## src/rtl/repairclk_pkg.sv

```systemverilog
// repairclk_pkg
// Shared types and constants for the clock-repair pattern detector:
// lane-checker state encoding, lane bit positions in the result vector,
// and the default pattern/window geometry.
package repairclk_pkg;

   typedef enum logic [1:0] {
      HUNT  = 2'd0,
      BURST = 2'd1,
      LOW   = 2'd2
   } lane_state_e;

   localparam int RCKP      = 0;
   localparam int RCKN      = 1;
   localparam int RTRK      = 2;
   localparam int NUM_LANES = 3;

   localparam int DEF_TOGGLE_LEN    = 16;
   localparam int DEF_LOW_LEN       = 8;
   localparam int DEF_PASS_THRESH   = 16;
   localparam int DEF_WINDOW_CYCLES = 3200;

endpackage

```

## src/rtl/repairclk_lane_checker.sv

```systemverilog
// repairclk_lane_checker
// Checks one received lane against the repair pattern: a burst of TOGGLE_LEN
// alternating samples starting with 1, followed by LOW_LEN zeros. Counts
// consecutive good iterations and latches a sticky pass flag once the count
// reaches PASS_THRESH.
//
// Ports
//   i_clk        clock
//   i_rst        synchronous active-high reset
//   i_detect_en  detection enabled; low holds the checker idle
//   i_run        enabled and window still open; low freezes the checker
//   i_clear_log  clears the run count and sticky flag
//   i_sample     one lane sample per clock
//   o_logged     sticky pass flag
//
// state | meaning
// ------+------------------------------------------------------------
// HUNT  | waiting for a 1 that follows a 0 (start of a burst)
// BURST | checking alternating samples, idx = expected burst index
// LOW   | checking the trailing zeros, idx = zeros seen so far
module repairclk_lane_checker
   import repairclk_pkg::*;
#(
   parameter int TOGGLE_LEN  = DEF_TOGGLE_LEN,
   parameter int LOW_LEN     = DEF_LOW_LEN,
   parameter int PASS_THRESH = DEF_PASS_THRESH
) (
   input  logic i_clk,
   input  logic i_rst,
   input  logic i_detect_en,
   input  logic i_run,
   input  logic i_clear_log,
   input  logic i_sample,
   output logic o_logged
);

   localparam int IDX_MAX = (TOGGLE_LEN > LOW_LEN) ? TOGGLE_LEN : LOW_LEN;
   localparam int IDX_W   = (IDX_MAX > 1) ? $clog2(IDX_MAX) : 1;
   localparam int CNT_W   = $clog2(PASS_THRESH + 1);

   localparam logic [IDX_W-1:0] IDX_ONE    = IDX_W'(1);
   localparam logic [IDX_W-1:0] BURST_LAST = IDX_W'(TOGGLE_LEN - 1);
   localparam logic [IDX_W-1:0] LOW_LAST   = IDX_W'(LOW_LEN - 1);
   localparam logic [CNT_W-1:0] CNT_SAT    = CNT_W'(PASS_THRESH);
   localparam logic [CNT_W-1:0] CNT_ONE    = CNT_W'(1);

   lane_state_e      state_q, state_d;
   logic [IDX_W-1:0] idx_q, idx_d;
   logic [CNT_W-1:0] cnt_q, cnt_d;
   logic             prev_q;
   logic             logged_q;
   logic             miss;
   logic             good;

   always_comb begin
      state_d = state_q;
      idx_d   = idx_q;
      cnt_d   = cnt_q;
      miss    = 1'b0;
      good    = 1'b0;
      case (state_q)
         HUNT: begin
            // the sample that starts a burst is index 0, so the next one is 1
            if (i_sample && !prev_q) begin
               state_d = BURST;
               idx_d   = IDX_ONE;
            end
         end
         BURST: begin
            if (i_sample == ~idx_q[0]) begin
               if (idx_q == BURST_LAST) begin
                  state_d = LOW;
                  idx_d   = '0;
               end else begin
                  idx_d = idx_q + IDX_ONE;
               end
            end else begin
               miss = 1'b1;
            end
         end
         LOW: begin
            if (!i_sample) begin
               if (idx_q == LOW_LAST) begin
                  // HUNT treats the next sample as burst index 0, since the
                  // previous sample is known to be 0
                  state_d = HUNT;
                  idx_d   = '0;
                  good    = 1'b1;
               end else begin
                  idx_d = idx_q + IDX_ONE;
               end
            end else begin
               miss = 1'b1;
            end
         end
         default: begin
            state_d = HUNT;
            idx_d   = '0;
         end
      endcase

      if (miss) begin
         cnt_d = '0;
         // a wrong 1 is taken as the start of a fresh burst
         if (i_sample) begin
            state_d = BURST;
            idx_d   = IDX_ONE;
         end else begin
            state_d = HUNT;
            idx_d   = '0;
         end
      end else if (good && (cnt_q != CNT_SAT)) begin
         cnt_d = cnt_q + CNT_ONE;
      end
   end

   always_ff @(posedge i_clk) begin
      if (i_rst) begin
         state_q  <= HUNT;
         idx_q    <= '0;
         cnt_q    <= '0;
         prev_q   <= 1'b0;
         logged_q <= 1'b0;
      end else begin
         if (!i_detect_en) begin
            state_q <= HUNT;
            idx_q   <= '0;
            cnt_q   <= '0;
            prev_q  <= 1'b0;
         end else if (i_run) begin
            state_q <= state_d;
            idx_q   <= idx_d;
            cnt_q   <= cnt_d;
            prev_q  <= i_sample;
         end
         if (i_clear_log) begin
            cnt_q <= '0;
         end
         // clear beats a pass landing in the same cycle
         if (i_clear_log) begin
            logged_q <= 1'b0;
         end else if (i_run && (cnt_q == CNT_SAT)) begin
            logged_q <= 1'b1;
         end
      end
   end

   assign o_logged = logged_q;

endmodule

```

## src/rtl/repairclk_detector.sv

```systemverilog
// repairclk_detector
// Detects the clock-repair pattern on the RCKP, RCKN and RTRK lanes during a
// fixed detection window and reports a sticky pass flag per lane.
//
// Ports
//   i_clk             clock
//   i_rst             synchronous active-high reset
//   i_detect_en       level, high while the repair pattern is expected
//   i_clear_log       one-cycle pulse, clears results and run counts
//   i_rckp/rckn/rtrk  one sample per clock per lane
//   o_logged_results  sticky pass flags {RTRK, RCKN, RCKP}
//   o_detect_done     window expired, held until i_detect_en falls
module repairclk_detector
   import repairclk_pkg::*;
#(
   parameter int TOGGLE_LEN    = DEF_TOGGLE_LEN,
   parameter int LOW_LEN       = DEF_LOW_LEN,
   parameter int PASS_THRESH   = DEF_PASS_THRESH,
   parameter int WINDOW_CYCLES = DEF_WINDOW_CYCLES
) (
   input  logic       i_clk,
   input  logic       i_rst,
   input  logic       i_detect_en,
   input  logic       i_clear_log,
   input  logic       i_rckp,
   input  logic       i_rckn,
   input  logic       i_rtrk,
   output logic [2:0] o_logged_results,
   output logic       o_detect_done
);

   localparam int WIN_W = (WINDOW_CYCLES > 1) ? $clog2(WINDOW_CYCLES) : 1;
   localparam logic [WIN_W-1:0] WIN_LAST = WIN_W'(WINDOW_CYCLES - 1);
   localparam logic [WIN_W-1:0] WIN_ONE  = WIN_W'(1);

   logic [WIN_W-1:0]     win_cnt_q;
   logic                 done_q;
   logic                 run;
   logic [NUM_LANES-1:0] lane_sample;
   logic [NUM_LANES-1:0] lane_logged;

   // count is 0 on the first enabled cycle; it parks at the last value once done
   always_ff @(posedge i_clk) begin
      if (i_rst || !i_detect_en) begin
         win_cnt_q <= '0;
         done_q    <= 1'b0;
      end else if (!done_q) begin
         if (win_cnt_q == WIN_LAST) begin
            done_q <= 1'b1;
         end else begin
            win_cnt_q <= win_cnt_q + WIN_ONE;
         end
      end
   end

   assign run = i_detect_en & ~done_q;

   assign lane_sample[RCKP] = i_rckp;
   assign lane_sample[RCKN] = i_rckn;
   assign lane_sample[RTRK] = i_rtrk;

   for (genvar g = 0; g < NUM_LANES; g++) begin : g_lane
      repairclk_lane_checker #(
         .TOGGLE_LEN  (TOGGLE_LEN),
         .LOW_LEN     (LOW_LEN),
         .PASS_THRESH (PASS_THRESH)
      ) u_lane (
         .i_clk       (i_clk),
         .i_rst       (i_rst),
         .i_detect_en (i_detect_en),
         .i_run       (run),
         .i_clear_log (i_clear_log),
         .i_sample    (lane_sample[g]),
         .o_logged    (lane_logged[g])
      );
   end

   assign o_logged_results = lane_logged;
   assign o_detect_done    = done_q;

endmodule

```

## config.mk

```make
export PLATFORM = asap7
export DESIGN_NAME = repairclk_detector
export DESIGN_NICKNAME = d
export VERILOG_FILES = /design/src/rtl/repairclk_pkg.sv /design/src/rtl/repairclk_lane_checker.sv /design/src/rtl/repairclk_detector.sv
export SDC_FILE = /design/constraint.sdc
export NUM_CORES = 1
export LEC_CHECK = 0
export BUFFER_PORTS_ARGS = -buffer_cell BUFx4_ASAP7_75t_R
export CAP_MARGIN = 15
export CORE_MARGIN = 1
export CORE_UTILIZATION = 40
export CORNER = BC
export CTS_BUF_LIST = BUFx8_ASAP7_75t_R
export CTS_CLUSTER_DIAMETER = 30
export DETAILED_ROUTE_END_ITERATION = 16
export GPL_TIMING_DRIVEN = 0
export PLACE_DENSITY_LB_ADDON = 0.08
export SLEW_MARGIN = 0
export SYNTH_ARGS = -nofsm -noshare
export SYNTH_HDL_FRONTEND = slang
export SYNTH_SLANG_ARGS = --single-unit
```

## constraint.sdc

```tcl
# times in ps, capacitances in fF
create_clock -name i_clk -period 480 [get_ports i_clk]
set_clock_uncertainty 20 [all_clocks]
set_input_delay 72 -clock i_clk [delete_from_list [all_inputs] [get_ports i_clk]]
set_output_delay 72 -clock i_clk [all_outputs]
set_load 0.5 [all_outputs]
```

==> out/summary.txt, run 1 <==
Status -> finished, final reports clean
Ys async rst share -> 0%
Hold_buf cts -> 0
Later-pin clock latency in the skew report -> 38 ps
Gr usage total -> 6.60%
Seq cells post-synth -> 52
IO Count -> 11
Largest net degree at the start of global routing -> 17
Reg2reg path depth -> 5
P&R area growth vs syn -> 9.14%
CTS sink count -> 52
Startpoint Class -> register
Number of CTS-inserted buffers -> 5
Reg2Reg Capture Point -> win_cnt_q[11]$_SDFFE_PP0P_
Final Hold Viols -> 0
R2R Path Start -> win_cnt_q[4]$_SDFFE_PP0P_
Die Area -> 162 µm²
Final period utilization -> 48.7%
Dpl hpwl -> 623 µm
Yosys cell types -> 32
Required @ worst endpoint -> 493 ps
Max_cap viols -> 0
Nets -> 405
Worst hold-check path type -> register to register
Endpoints failing setup -> 0
DRT antenna net count -> 0
Final Max Slew Viols -> 0
Port bufs -> 7
Post-synthesis compound-gate area fraction -> 24.4%
Hold_sp -> g_lane[2].u_lane.idx_q[2]$_SDFFE_PP0P_
Share of cells above drive strength 1 -> 28.8%
Drt first-iter violations -> 92
Clk pin slew, worst setup/hold paths -> 16 ps
RD Place Congestion -> 0.530
XOR/XNOR Fraction of Synth Area -> 2.78%
Mapped Cells -> 384
Synth warn -> 1
Leak pwr -> 33.1 nW
Setup bufs post-CTS -> 0
CTS tree -> done
Adder-Cell Fraction of Synth Area -> 0%
Worst-margin pin slew -> 66.5 ps
Mapped Avg Cell Area -> 0.120 µm²
Core ar. -> 113 µm²
Crit path time final -> 234 ps
Drt pass-1 iters -> 3
Vias -> 3471
Drt wl/cell -> 1.85 µm
Post-Route WL -> 884 µm
Max Freq -> 4.28 GHz
PwrDens -> 6330 nW/µm²
M3 WL -> 436 µm
Grt total ovfl -> 0
M2 WL -> 390 µm
First-pass GRT wire length -> 1440 µm
Mapped Nets -> 391
Main combinational cell family by area after synthesis -> simple AND/OR/NAND/NOR gates
Worst setup EP type -> register
Simple-gate share of the synthesized area -> 32.6%
M4 WL -> 47 µm
Headroom to the max-slew limit -> 79.2%
Kind of critical path -> register to register
Initial Util -> 40.9%
# rows -> 39
Maximum clock path buffer count -> 2
Post-CTS sizing -> 0
Post-Syn Area -> 46.1 µm²
Sequential area share after synthesis -> 32.9%
Die W -> 12.7 µm
Setup_tns -> 0 ps
Most common cell after layout, fill and taps aside -> DFFHQNx1
Max Fanout on Critical Path -> 5
Hold path depth -> 2
Diode count -> 0
RSZ-0062 raised after global routing -> no
Reg2Reg Setup Slack -> 246 ps
Non-filler cells, final -> 477
Die Ht -> 12.7 µm
Avg Vias per Cell -> 7.28
Maximum vdd drop -> 0.00197 V
Placed Cells -> 469
Htree depth -> 2
Root buffer cell -> BUFx8
Prevailing post-synth register cell -> DFFHQNx1
Worst path arrival time -> 247 ps
# DRC -> 0
Vias in the first global route -> 3158
Worst hold path endpoint -> g_lane[2].u_lane.idx_q[2]$_SDFFE_PP0P_
Most frequent cells in the layout -> DFFHQNx1 (52), INVx1 (44), AND3x1 (43), AO21x1 (36), OA211x2 (21)
-- sequential cells by signal, indices dropped and copies added (netlist names) --
| name | cells |
|---|---|
| o_detect_done | 1 |
| g_lane.u_lane.state_q | 6 |
| g_lane.u_lane.o_logged | 3 |
| g_lane.u_lane.idx_q | 12 |
| g_lane.u_lane.prev_q | 3 |
| g_lane.u_lane.cnt_q | 15 |
| win_cnt_q | 12 |
-- cells by family (layout without fill, tap and decap cells) --
| family | Yosys count | in the layout |
|---|---|---|
| flops | 52 | 52 |
| buf+inv | 64 | 79 |
| simple gates | 159 | 159 |
| compound gates | 101 | 101 |
| xor+xnor | 8 | 8 |
-- synthesized netlist by cell type (all sizes together) (6+ instances only) --
cell / instances / share of area [%]
DFFHQN: 52 / 33
INV: 44 / 4.2
AND3: 43 / 8.2
AO21: 36 / 6.8
OA211: 21 / 5.3
BUF: 20 / 3.2
AND2: 18 / 3.5
OR3: 17 / 3.2
NAND2: 16 / 3.0
NOR2: 15 / 2.8
AND4: 14 / 3.1
OR2: 13 / 2.5
OA21: 10 / 2.2
OAI21: 8 / 2.0
XNOR2: 7 / 2.4
AO32: 6 / 1.5
AO33: 6 / 1.9
OR4: 6 / 1.3
OR5: 6 / 1.5
-- how the worst max path moves through the flow --
stage                                          from                                     end  slack, ps  cells after the start
after floorplan                              i_rckp  g_lane[0].u_lane.idx_q[3]$_SDFFE_PP0P_        239                      6
after global placement                  i_detect_en               win_cnt_q[8]$_SDFFE_PP0P_        221                      6
after detailed placement                i_detect_en               win_cnt_q[8]$_SDFFE_PP0P_        221                      6
after CTS                 win_cnt_q[4]$_SDFFE_PP0P_              win_cnt_q[11]$_SDFFE_PP0P_        246                      5
after global routing      win_cnt_q[3]$_SDFFE_PP0P_              win_cnt_q[11]$_SDFFE_PP0P_        239                      5
final                     win_cnt_q[4]$_SDFFE_PP0P_              win_cnt_q[11]$_SDFFE_PP0P_        246                      5
-- through the flow --
step | power, mW | hold slack (ps) | util (%) | setup WS, ps | area [µm²]
6_report | 0.319 | 24.8 | 44.7 | 246 | 50.3
2_1_floorplan | 0.200 | 23.2 | - | 239 | 46.1
3_5_place_dp | 0.205 | 24.7 | 43.6 | 221 | 49.1
5_1_grt | 0.326 | 26.2 | 44.7 | 239 | 50.3
4_1_cts | 0.321 | 25.2 | 44.7 | 246 | 50.3
3_3_place_gp | 0.205 | 24.7 | 43.6 | 221 | 49.1
-- layout make-up --
cell class                 instances  area, µm²
inverter                          44       1.92
timing repair buffer               7      0.714
fill                             597       62.3
buffer                            20       1.47
clock inverter                     2      0.175
clock buffer                       6       1.05
sequential                        52       15.2
multi-input combinational        268       27.5
tap                               78       2.27
-- metal layers --
metal / share of wire, % / GRT usage (%) / vias to the layer above
M4: 5.3 / 1.07 / 14
M7: 0 / 0 / -
M6: 0 / 0 / 0
M2: 44 / 16.2 / 1883
M1: - / - / 1419
M5: 1.1 / 1.46 / 0
M3: 49 / 13.3 / 155
-- power breakdown --
group          switching, mW  internal (mW)
clock network         0.0595         0.0594
logic                 0.0196         0.0133
registers            0.00188          0.165
total                 0.0810          0.238
-- critical path: stages (launching register included) --
cell and delay (ps):
DFFHQNx1 47, OR5x1 48, OR5x1 46, OR3x1 27, XOR2x2 26, AND2x4 13
Power figures use the tool's default switching activity.
==> run 2, diff against run 1 <==
--- a/config.mk
+++ b/config.mk
@@ -5,6 +5,7 @@
 export SDC_FILE = /design/constraint.sdc
 export NUM_CORES = 1
 export LEC_CHECK = 0
+export ABC_AREA = 1
 export BUFFER_PORTS_ARGS = -buffer_cell BUFx4_ASAP7_75t_R
 export CAP_MARGIN = 15
 export CORE_MARGIN = 1
==> constraint.sdc (replaced) <==
# times in ps, capacitances in fF
create_clock -name i_clk -period 200 [get_ports i_clk]
set_clock_uncertainty 20 [all_clocks]
set_input_delay 30 -clock i_clk [delete_from_list [all_inputs] [get_ports i_clk]]
set_output_delay 30 -clock i_clk [all_outputs]
set_load 0.5 [all_outputs]
==> run 2 against run 1 <==
- sequential power rose by 140%
- final area up 19%
- worst hold slack got worse by 23 ps
- setup slack got worse by 240 ps
- register-to-register slack got worse by 240 ps
- area after synthesis increased by 16%
- die area is 13% higher
- via count fell by 1.6%
- power grew to 2.6 times the previous value
- flip-flop and latch count is the same
- routed wire length shrank 0.34%
- critical endpoint is now g_lane[2].u_lane.cnt_q[2]$_SDFFE_PP0P_
- largest power group unchanged
==> out/summary.txt, run 2 <==
Seq cells post-synth -> 52
Setup_tns -> 0 ps
Area of the multi-input gates -> 33.5 µm²
GR Util M4 -> 1.99%
Reg2reg path depth -> 8
Worst path arrival time -> 201 ps
Synth area leader -> DFFHQNx1
Synth warn -> 1
Root buffer cell -> BUFx8
# rows -> 42
RD Place Congestion -> 0.524
Mapped Avg Cell Area -> 0.119 µm²
Drt pass-1 iters -> 2
Synth top area share -> 28.4%
CTS tree -> done
M2 usage -> 14.7%
IO Count -> 11
Crit path time final -> 193 ps
Fillcell total -> 706
Sequential area share after synthesis -> 28.4%
P_sw -> 0.244 mW
Post-Route WL -> 881 µm
Setup crit start -> g_lane[2].u_lane.state_q[1]$_SDFFE_PP0P_
Final instance area -> 59.8 µm²
Htree depth -> 2
Die W -> 13.5 µm
R2R Path Start -> g_lane[2].u_lane.state_q[1]$_SDFFE_PP0P_
DRT antenna net count -> 0
Most frequent cells in the layout -> NAND2x1 (70), NOR2x1 (53), INVx1 (52), AOI21x1 (50), DFFHQNx1 (49)
Placed cell area -> 56.5 µm²
Drt first-iter violations -> 26
Register area -> 15.2 µm²
Int Pwr -> 0.573 mW
Max FFs per register -> 15
PwrDens -> 13700 nW/µm²
Prevailing post-synth register cell -> DFFHQNx1
Clock power share -> 35.1%
Reg2Reg Setup Slack -> 7 ps
Diode count -> 0
Final Max Slew Viols -> 0
Max Freq -> 5.19 GHz
Later-pin clock latency in the skew report -> 40 ps
Port bufs -> 7
Status -> finished, final reports clean
Gr busiest metal -> M2
Worst hold slack -> 2.32 ps
Drt wl/cell -> 1.56 µm
Maximum vdd drop -> 0.00567 V
First-pass GRT wire length -> 1490 µm
Startpoint Class -> register
Number of CTS-inserted buffers -> 5
Largest net degree at the start of global routing -> 19
CTS sink count -> 52
Final period utilization -> 96.4%
Worst hold path endpoint -> g_lane[0].u_lane.prev_q$_SDFFE_PP0P_
Final Hold Viols -> 0
Mapped Nets -> 455
Clk pin slew, worst setup/hold paths -> 17 ps
Ys async rst share -> 0%
Gr usage total -> 6.36%
Hold_sp -> i_rckp
Comb pwr share -> 15.6%
GRT M3 Usage -> 12.9%
Vias in the first global route -> 3306
Reg2Reg Capture Point -> g_lane[2].u_lane.cnt_q[2]$_SDFFE_PP0P_
Max_cap viols -> 0
Regs by FF count -> g_lane.u_lane.cnt_q x15, g_lane.u_lane.idx_q x12, win_cnt_q x12
Required @ worst endpoint -> 208 ps
Max Fanout on Critical Path -> 5
Nets -> 488
Vias -> 3415
Sequential Power Share -> 49.3%
Switching share of power -> 29.9%
RSZ-0062 raised after global routing -> no
Synth area leaders -> DFFHQNx1 (28%), NAND2x1 (12%), AOI21x1 (11%)
Post-Syn Area -> 53.3 µm²
Worst setup EP type -> register
Grt total ovfl -> 0
Die Area -> 184 µm²
Core ar. -> 130 µm²
Hold path depth -> 3
Headroom to the max-slew limit -> 82.5%
Yosys cell types -> 30
Most common cell in the netlist -> NAND2x1
Kind of critical path -> register to register
Leak pwr -> 38.8 nW
Maximum clock path buffer count -> 2
Mapped Cells -> 448
Worst-margin pin slew -> 56.1 ps
# DRC -> 0
Avg Vias per Cell -> 6.03
P&R area growth vs syn -> 12.2%
Die Ht -> 13.5 µm
Post-route core utilization -> 45.9%
Most common cell after layout, fill and taps aside -> NAND2x1
Post-synth top cells -> NAND2x1 (71), NOR2x1 (54), INVx1 (53)
Dpl hpwl -> 662 µm
Initial Util -> 40.9%
Worst hold-check path type -> input pin to register
Share of cells above drive strength 1 -> 24.3%
Top reg by flops -> g_lane.u_lane.cnt_q
Endpoints failing setup -> 0
-- run 2: timing repair --
action                                  4_1_cts  5_1_grt
gates cloned                                  0        1
pin swaps                                     3        7
setup buffers                                 8        8
endpoints found under the hold margin         2        2
hold buffers                                  1        1
resized for setup                             1        6
endpoints found under the setup margin       29       22
-- run 2: routing by layer --
layer / vias up / part of all wire [%] / wire length, µm
M3: 76 / 50 / 439
M5: 0 / 1.4 / 12
M1: 1475 / - / -
M6: 0 / 0 / 0
M2: 1856 / 45 / 395
M4: 8 / 3.9 / 34
M7: - / 0 / 0
-- run 2: cell type report --
| type | instances | share of cell area (%) |
|---|---|---|
| clock inverter | 3 | 0.877 |
| tap | 84 | 4.09 |
| timing repair buffer | 26 | 4.02 |
| multi-input combinational | 315 | 56.0 |
| clock buffer | 5 | 1.46 |
| buffer | 19 | 3.07 |
| inverter | 62 | 5.07 |
| sequential | 52 | 25.4 |
-- run 2: power groups by stage --
stage / Clock (mW) / Combinational (mW) / Sequential, mW
final: 0.287 / 0.128 / 0.403
after global routing: 0.306 / 0.134 / 0.403
after global placement: 0 / 0.120 / 0.417
after CTS: 0.296 / 0.126 / 0.403
after floorplan: 0 / 0.106 / 0.417
after detailed placement: 0 / 0.121 / 0.417
-- run 2: worst max-delay path by stage --
stage / to / cells after the start
2_1_floorplan: g_lane[2].u_lane.cnt_q[2]$_SDFFE_PP0P_ / 8
3_3_place_gp: g_lane[2].u_lane.idx_q[3]$_SDFFE_PP0P_ / 7
3_5_place_dp: g_lane[2].u_lane.idx_q[3]$_SDFFE_PP0P_ / 7
4_1_cts: win_cnt_q[5]$_SDFFE_PP0P_ / 7
5_1_grt: win_cnt_q[7]$_SDFFE_PP0P_ / 8
6_report: g_lane[2].u_lane.cnt_q[2]$_SDFFE_PP0P_ / 8
-- run 2: stage by stage --
step / setup WS [ps] / power [mW] / cells
floorplan: -1.44 / 0.523 / 448
global placement: -19.5 / 0.537 / 539
detailed placement: -19.5 / 0.538 / 539
CTS: 1.40 / 0.825 / 556
global route: 0.0551 / 0.842 / 566
finish: 7.21 / 0.817 / 566
-- run 2: cells by family (layout without fill, tap and decap cells) --
group	count (synthesis)	count (layout)	synth area share, %
XOR/XNOR	14	14	4.29
buffers and inverters	81	115	8.99
AO/OA/AOI/OAI	122	122	26.1
flip-flops	52	52	28.4
AND/OR/NAND/NOR	179	179	32.2
-- run 2: critical path, cell delays in order (launching register included) --
cell and delay [ps]:
DFFHQNx2 53, INVx5 12, NOR2x2 11, INVx3 7
OAI21x1 21, INVx4 9, AOI21x1 24, NAND2x1 11
AOI21x1 10
==> run 3, diff against run 2 <==
--- a/config.mk
+++ b/config.mk
@@ -5,7 +5,6 @@
 export SDC_FILE = /design/constraint.sdc
 export NUM_CORES = 1
 export LEC_CHECK = 0
-export ABC_AREA = 1
 export BUFFER_PORTS_ARGS = -buffer_cell BUFx4_ASAP7_75t_R
 export CAP_MARGIN = 15
 export CORE_MARGIN = 1
==> run 3 against run 2 <==
- final area is 12% lower
- the flow now finishes with violations (negative setup slack)
- power decreased by 7.1%
- flip-flop and latch count did not move
- final cell count decreased by 12%
- core utilization is 0.72 points higher
- worst hold slack worse by 0.60 ps
==> out/summary.txt, run 3 (synthesis gave the netlist of run 1 again) <==
RSZ-0062 raised after global routing -> yes
M2 WL -> 395 µm
RD Place Congestion -> 0.532
Required @ worst endpoint -> 213 ps
Number of CTS-inserted buffers -> 5
Final Max Slew Viols -> 0
Die W -> 12.7 µm
Drt wl/cell -> 1.81 µm
Final Hold Viols -> 0
Diode count -> 0
GR Util M4 -> 1.51%
Worst path arrival time -> 219 ps
Non-filler cells, final -> 498
Fillcell total -> 574
Area of the multi-input gates -> 27.7 µm²
Status -> complete, but fails checks
First-pass GRT wire length -> 1470 µm
Maximum vdd drop -> 0.00531 V
Grt total ovfl -> 0
CTS sink count -> 52
Kind of critical path -> register to register
Crit path time final -> 205 ps
Max Freq -> 4.87 GHz
Share of cells above drive strength 1 -> 36.2%
Violated checks -> negative setup slack
PnR Total Power -> 0.759 mW
CTS tree -> done
Headroom to the max-slew limit -> 78.6%
P&R area growth vs syn -> 13.8%
Htree depth -> 2
Worst setup EP type -> register
Worst hold-check path type -> input pin to register
Gr busiest metal -> M2
# DRC -> 0
Top reg by flops -> g_lane.u_lane.cnt_q
Final period utilization -> 103%
Dpl hpwl -> 616 µm
M3 WL -> 440 µm
Endpoints failing setup -> 6
Max FFs per register -> 15
Most common cell after layout, fill and taps aside -> DFFHQNx1
Comb pwr share -> 11.3%
Avg Vias per Cell -> 7.31
Setup WS post-layout -> -5.37 ps
Worst hold slack -> 1.72 ps
Post-Route WL -> 900 µm
Register area -> 15.2 µm²
P_sw -> 0.202 mW
Port bufs -> 7
Sequential Power Share -> 52.7%
PwrDens -> 14500 nW/µm²
Clock power share -> 36.0%
Vias in the first global route -> 3204
M2 usage -> 16.7%
Setup_tns -> -9.81 ps
Core ar. -> 113 µm²
Root buffer cell -> BUFx8
Reg2Reg Setup Slack -> -5 ps
M4 WL -> 53 µm
Regs by FF count -> g_lane.u_lane.cnt_q x15, g_lane.u_lane.idx_q x12, win_cnt_q x12
Max Fanout on Critical Path -> 2
Drt first-iter violations -> 77
Placed Cells -> 469
Clk pin slew, worst setup/hold paths -> 19 ps
Drt pass-1 iters -> 3
Maximum clock path buffer count -> 2
Die Ht -> 12.7 µm
IO Count -> 11
Int Pwr -> 0.557 mW
# rows -> 39
Switching share of power -> 26.6%
Die Area -> 162 µm²
Max_cap viols -> 0
Later-pin clock latency in the skew report -> 40 ps
Initial Util -> 40.9%
GRT M3 Usage -> 13.5%
Leak pwr -> 36.8 nW
DRT antenna net count -> 0
Gr usage total -> 6.81%
Startpoint Class -> register
Worst-margin pin slew -> 68.5 ps
Nets -> 426
Vias -> 3639
Largest net degree at the start of global routing -> 18
Most frequent cells in the layout -> DFFHQNx1 (48), AND3x1 (42), INVx1 (39), AO21x1 (34), BUFx3 (27)
run 3: cell count changes in the layout (fill, tap and decap cells not counted), sizes merged, moves of 21 or more:
cell / before / now
NAND2: 72 / 16
OA211: 0 / 21
AND3: 9 / 43
NOR2: 62 / 15
AOI21: 50 / 4
OAI21: 43 / 8
run 3: worst paths after layout:
path	end	start	depth (start not counted)
hold reg to reg	g_lane[2].u_lane.idx_q[2]$_SDFFE_PP0P_	g_lane[2].u_lane.idx_q[2]$_SDFFE_PP0P_	2
setup reg to reg	win_cnt_q[11]$_SDFFE_PP0P_	win_cnt_q[3]$_SDFFE_PP0P_	5
hold / removal	g_lane[0].u_lane.prev_q$_SDFFE_PP0P_	i_rckp	2
setup / recovery	win_cnt_q[11]$_SDFFE_PP0P_	win_cnt_q[3]$_SDFFE_PP0P_	5
run 3: power groups by stage:
stage	sequential [mW]	combinational, mW	clock, mW
2_1_floorplan	0.414	0.0672	0
3_3_place_gp	0.414	0.0786	0
3_5_place_dp	0.414	0.0789	0
4_1_cts	0.400	0.0850	0.279
5_1_grt	0.400	0.0901	0.290
6_report	0.400	0.0856	0.273
run 3: what timing repair did:
action,4_1_cts,5_1_grt
hold buffers,0,0
pin swaps,8,27
endpoints found under the setup margin,28,24
setup buffers,15,9
resized for setup,10,7
run 3: layout make-up:
type                       instances  area share [%]
clock buffer                       5            1.67
sequential                        52            29.0
timing repair buffer              31            5.37
tap                               78            4.34
clock inverter                     3           0.528
multi-input combinational        268            52.8
buffer                            17            2.45
inverter                          44            3.86
run 3: layer usage:
layer  part of all wire, %  up-vias
M1                       -     1461
M5                     1.2        0
M7                       0        -
M3                      49      148
M6                       0        0
M2                      44     2016
M4                     5.9       14
run 3: critical path, cell delays in order, from the launching register on:
cell      delay [ps]
DFFHQNx1          40
OR5x1             37
OR5x1             37
OR3x1             25
XOR2x2            25
AND2x4            13
run 3: through the flow:
| step | worst slack, ps | instance area [µm²] | utilization [%] |
|---|---|---|---|
| 2_1_floorplan | -29.0 | 46.2 | - |
| 3_5_place_dp | -35.5 | 49.1 | 43.7 |
| 4_1_cts | -3.08 | 51.8 | 46.0 |
| 6_report | -5.37 | 52.4 | 46.6 |
| 5_1_grt | -5.92 | 52.4 | 46.6 |
| 3_3_place_gp | -36.7 | 49.1 | 43.7 |
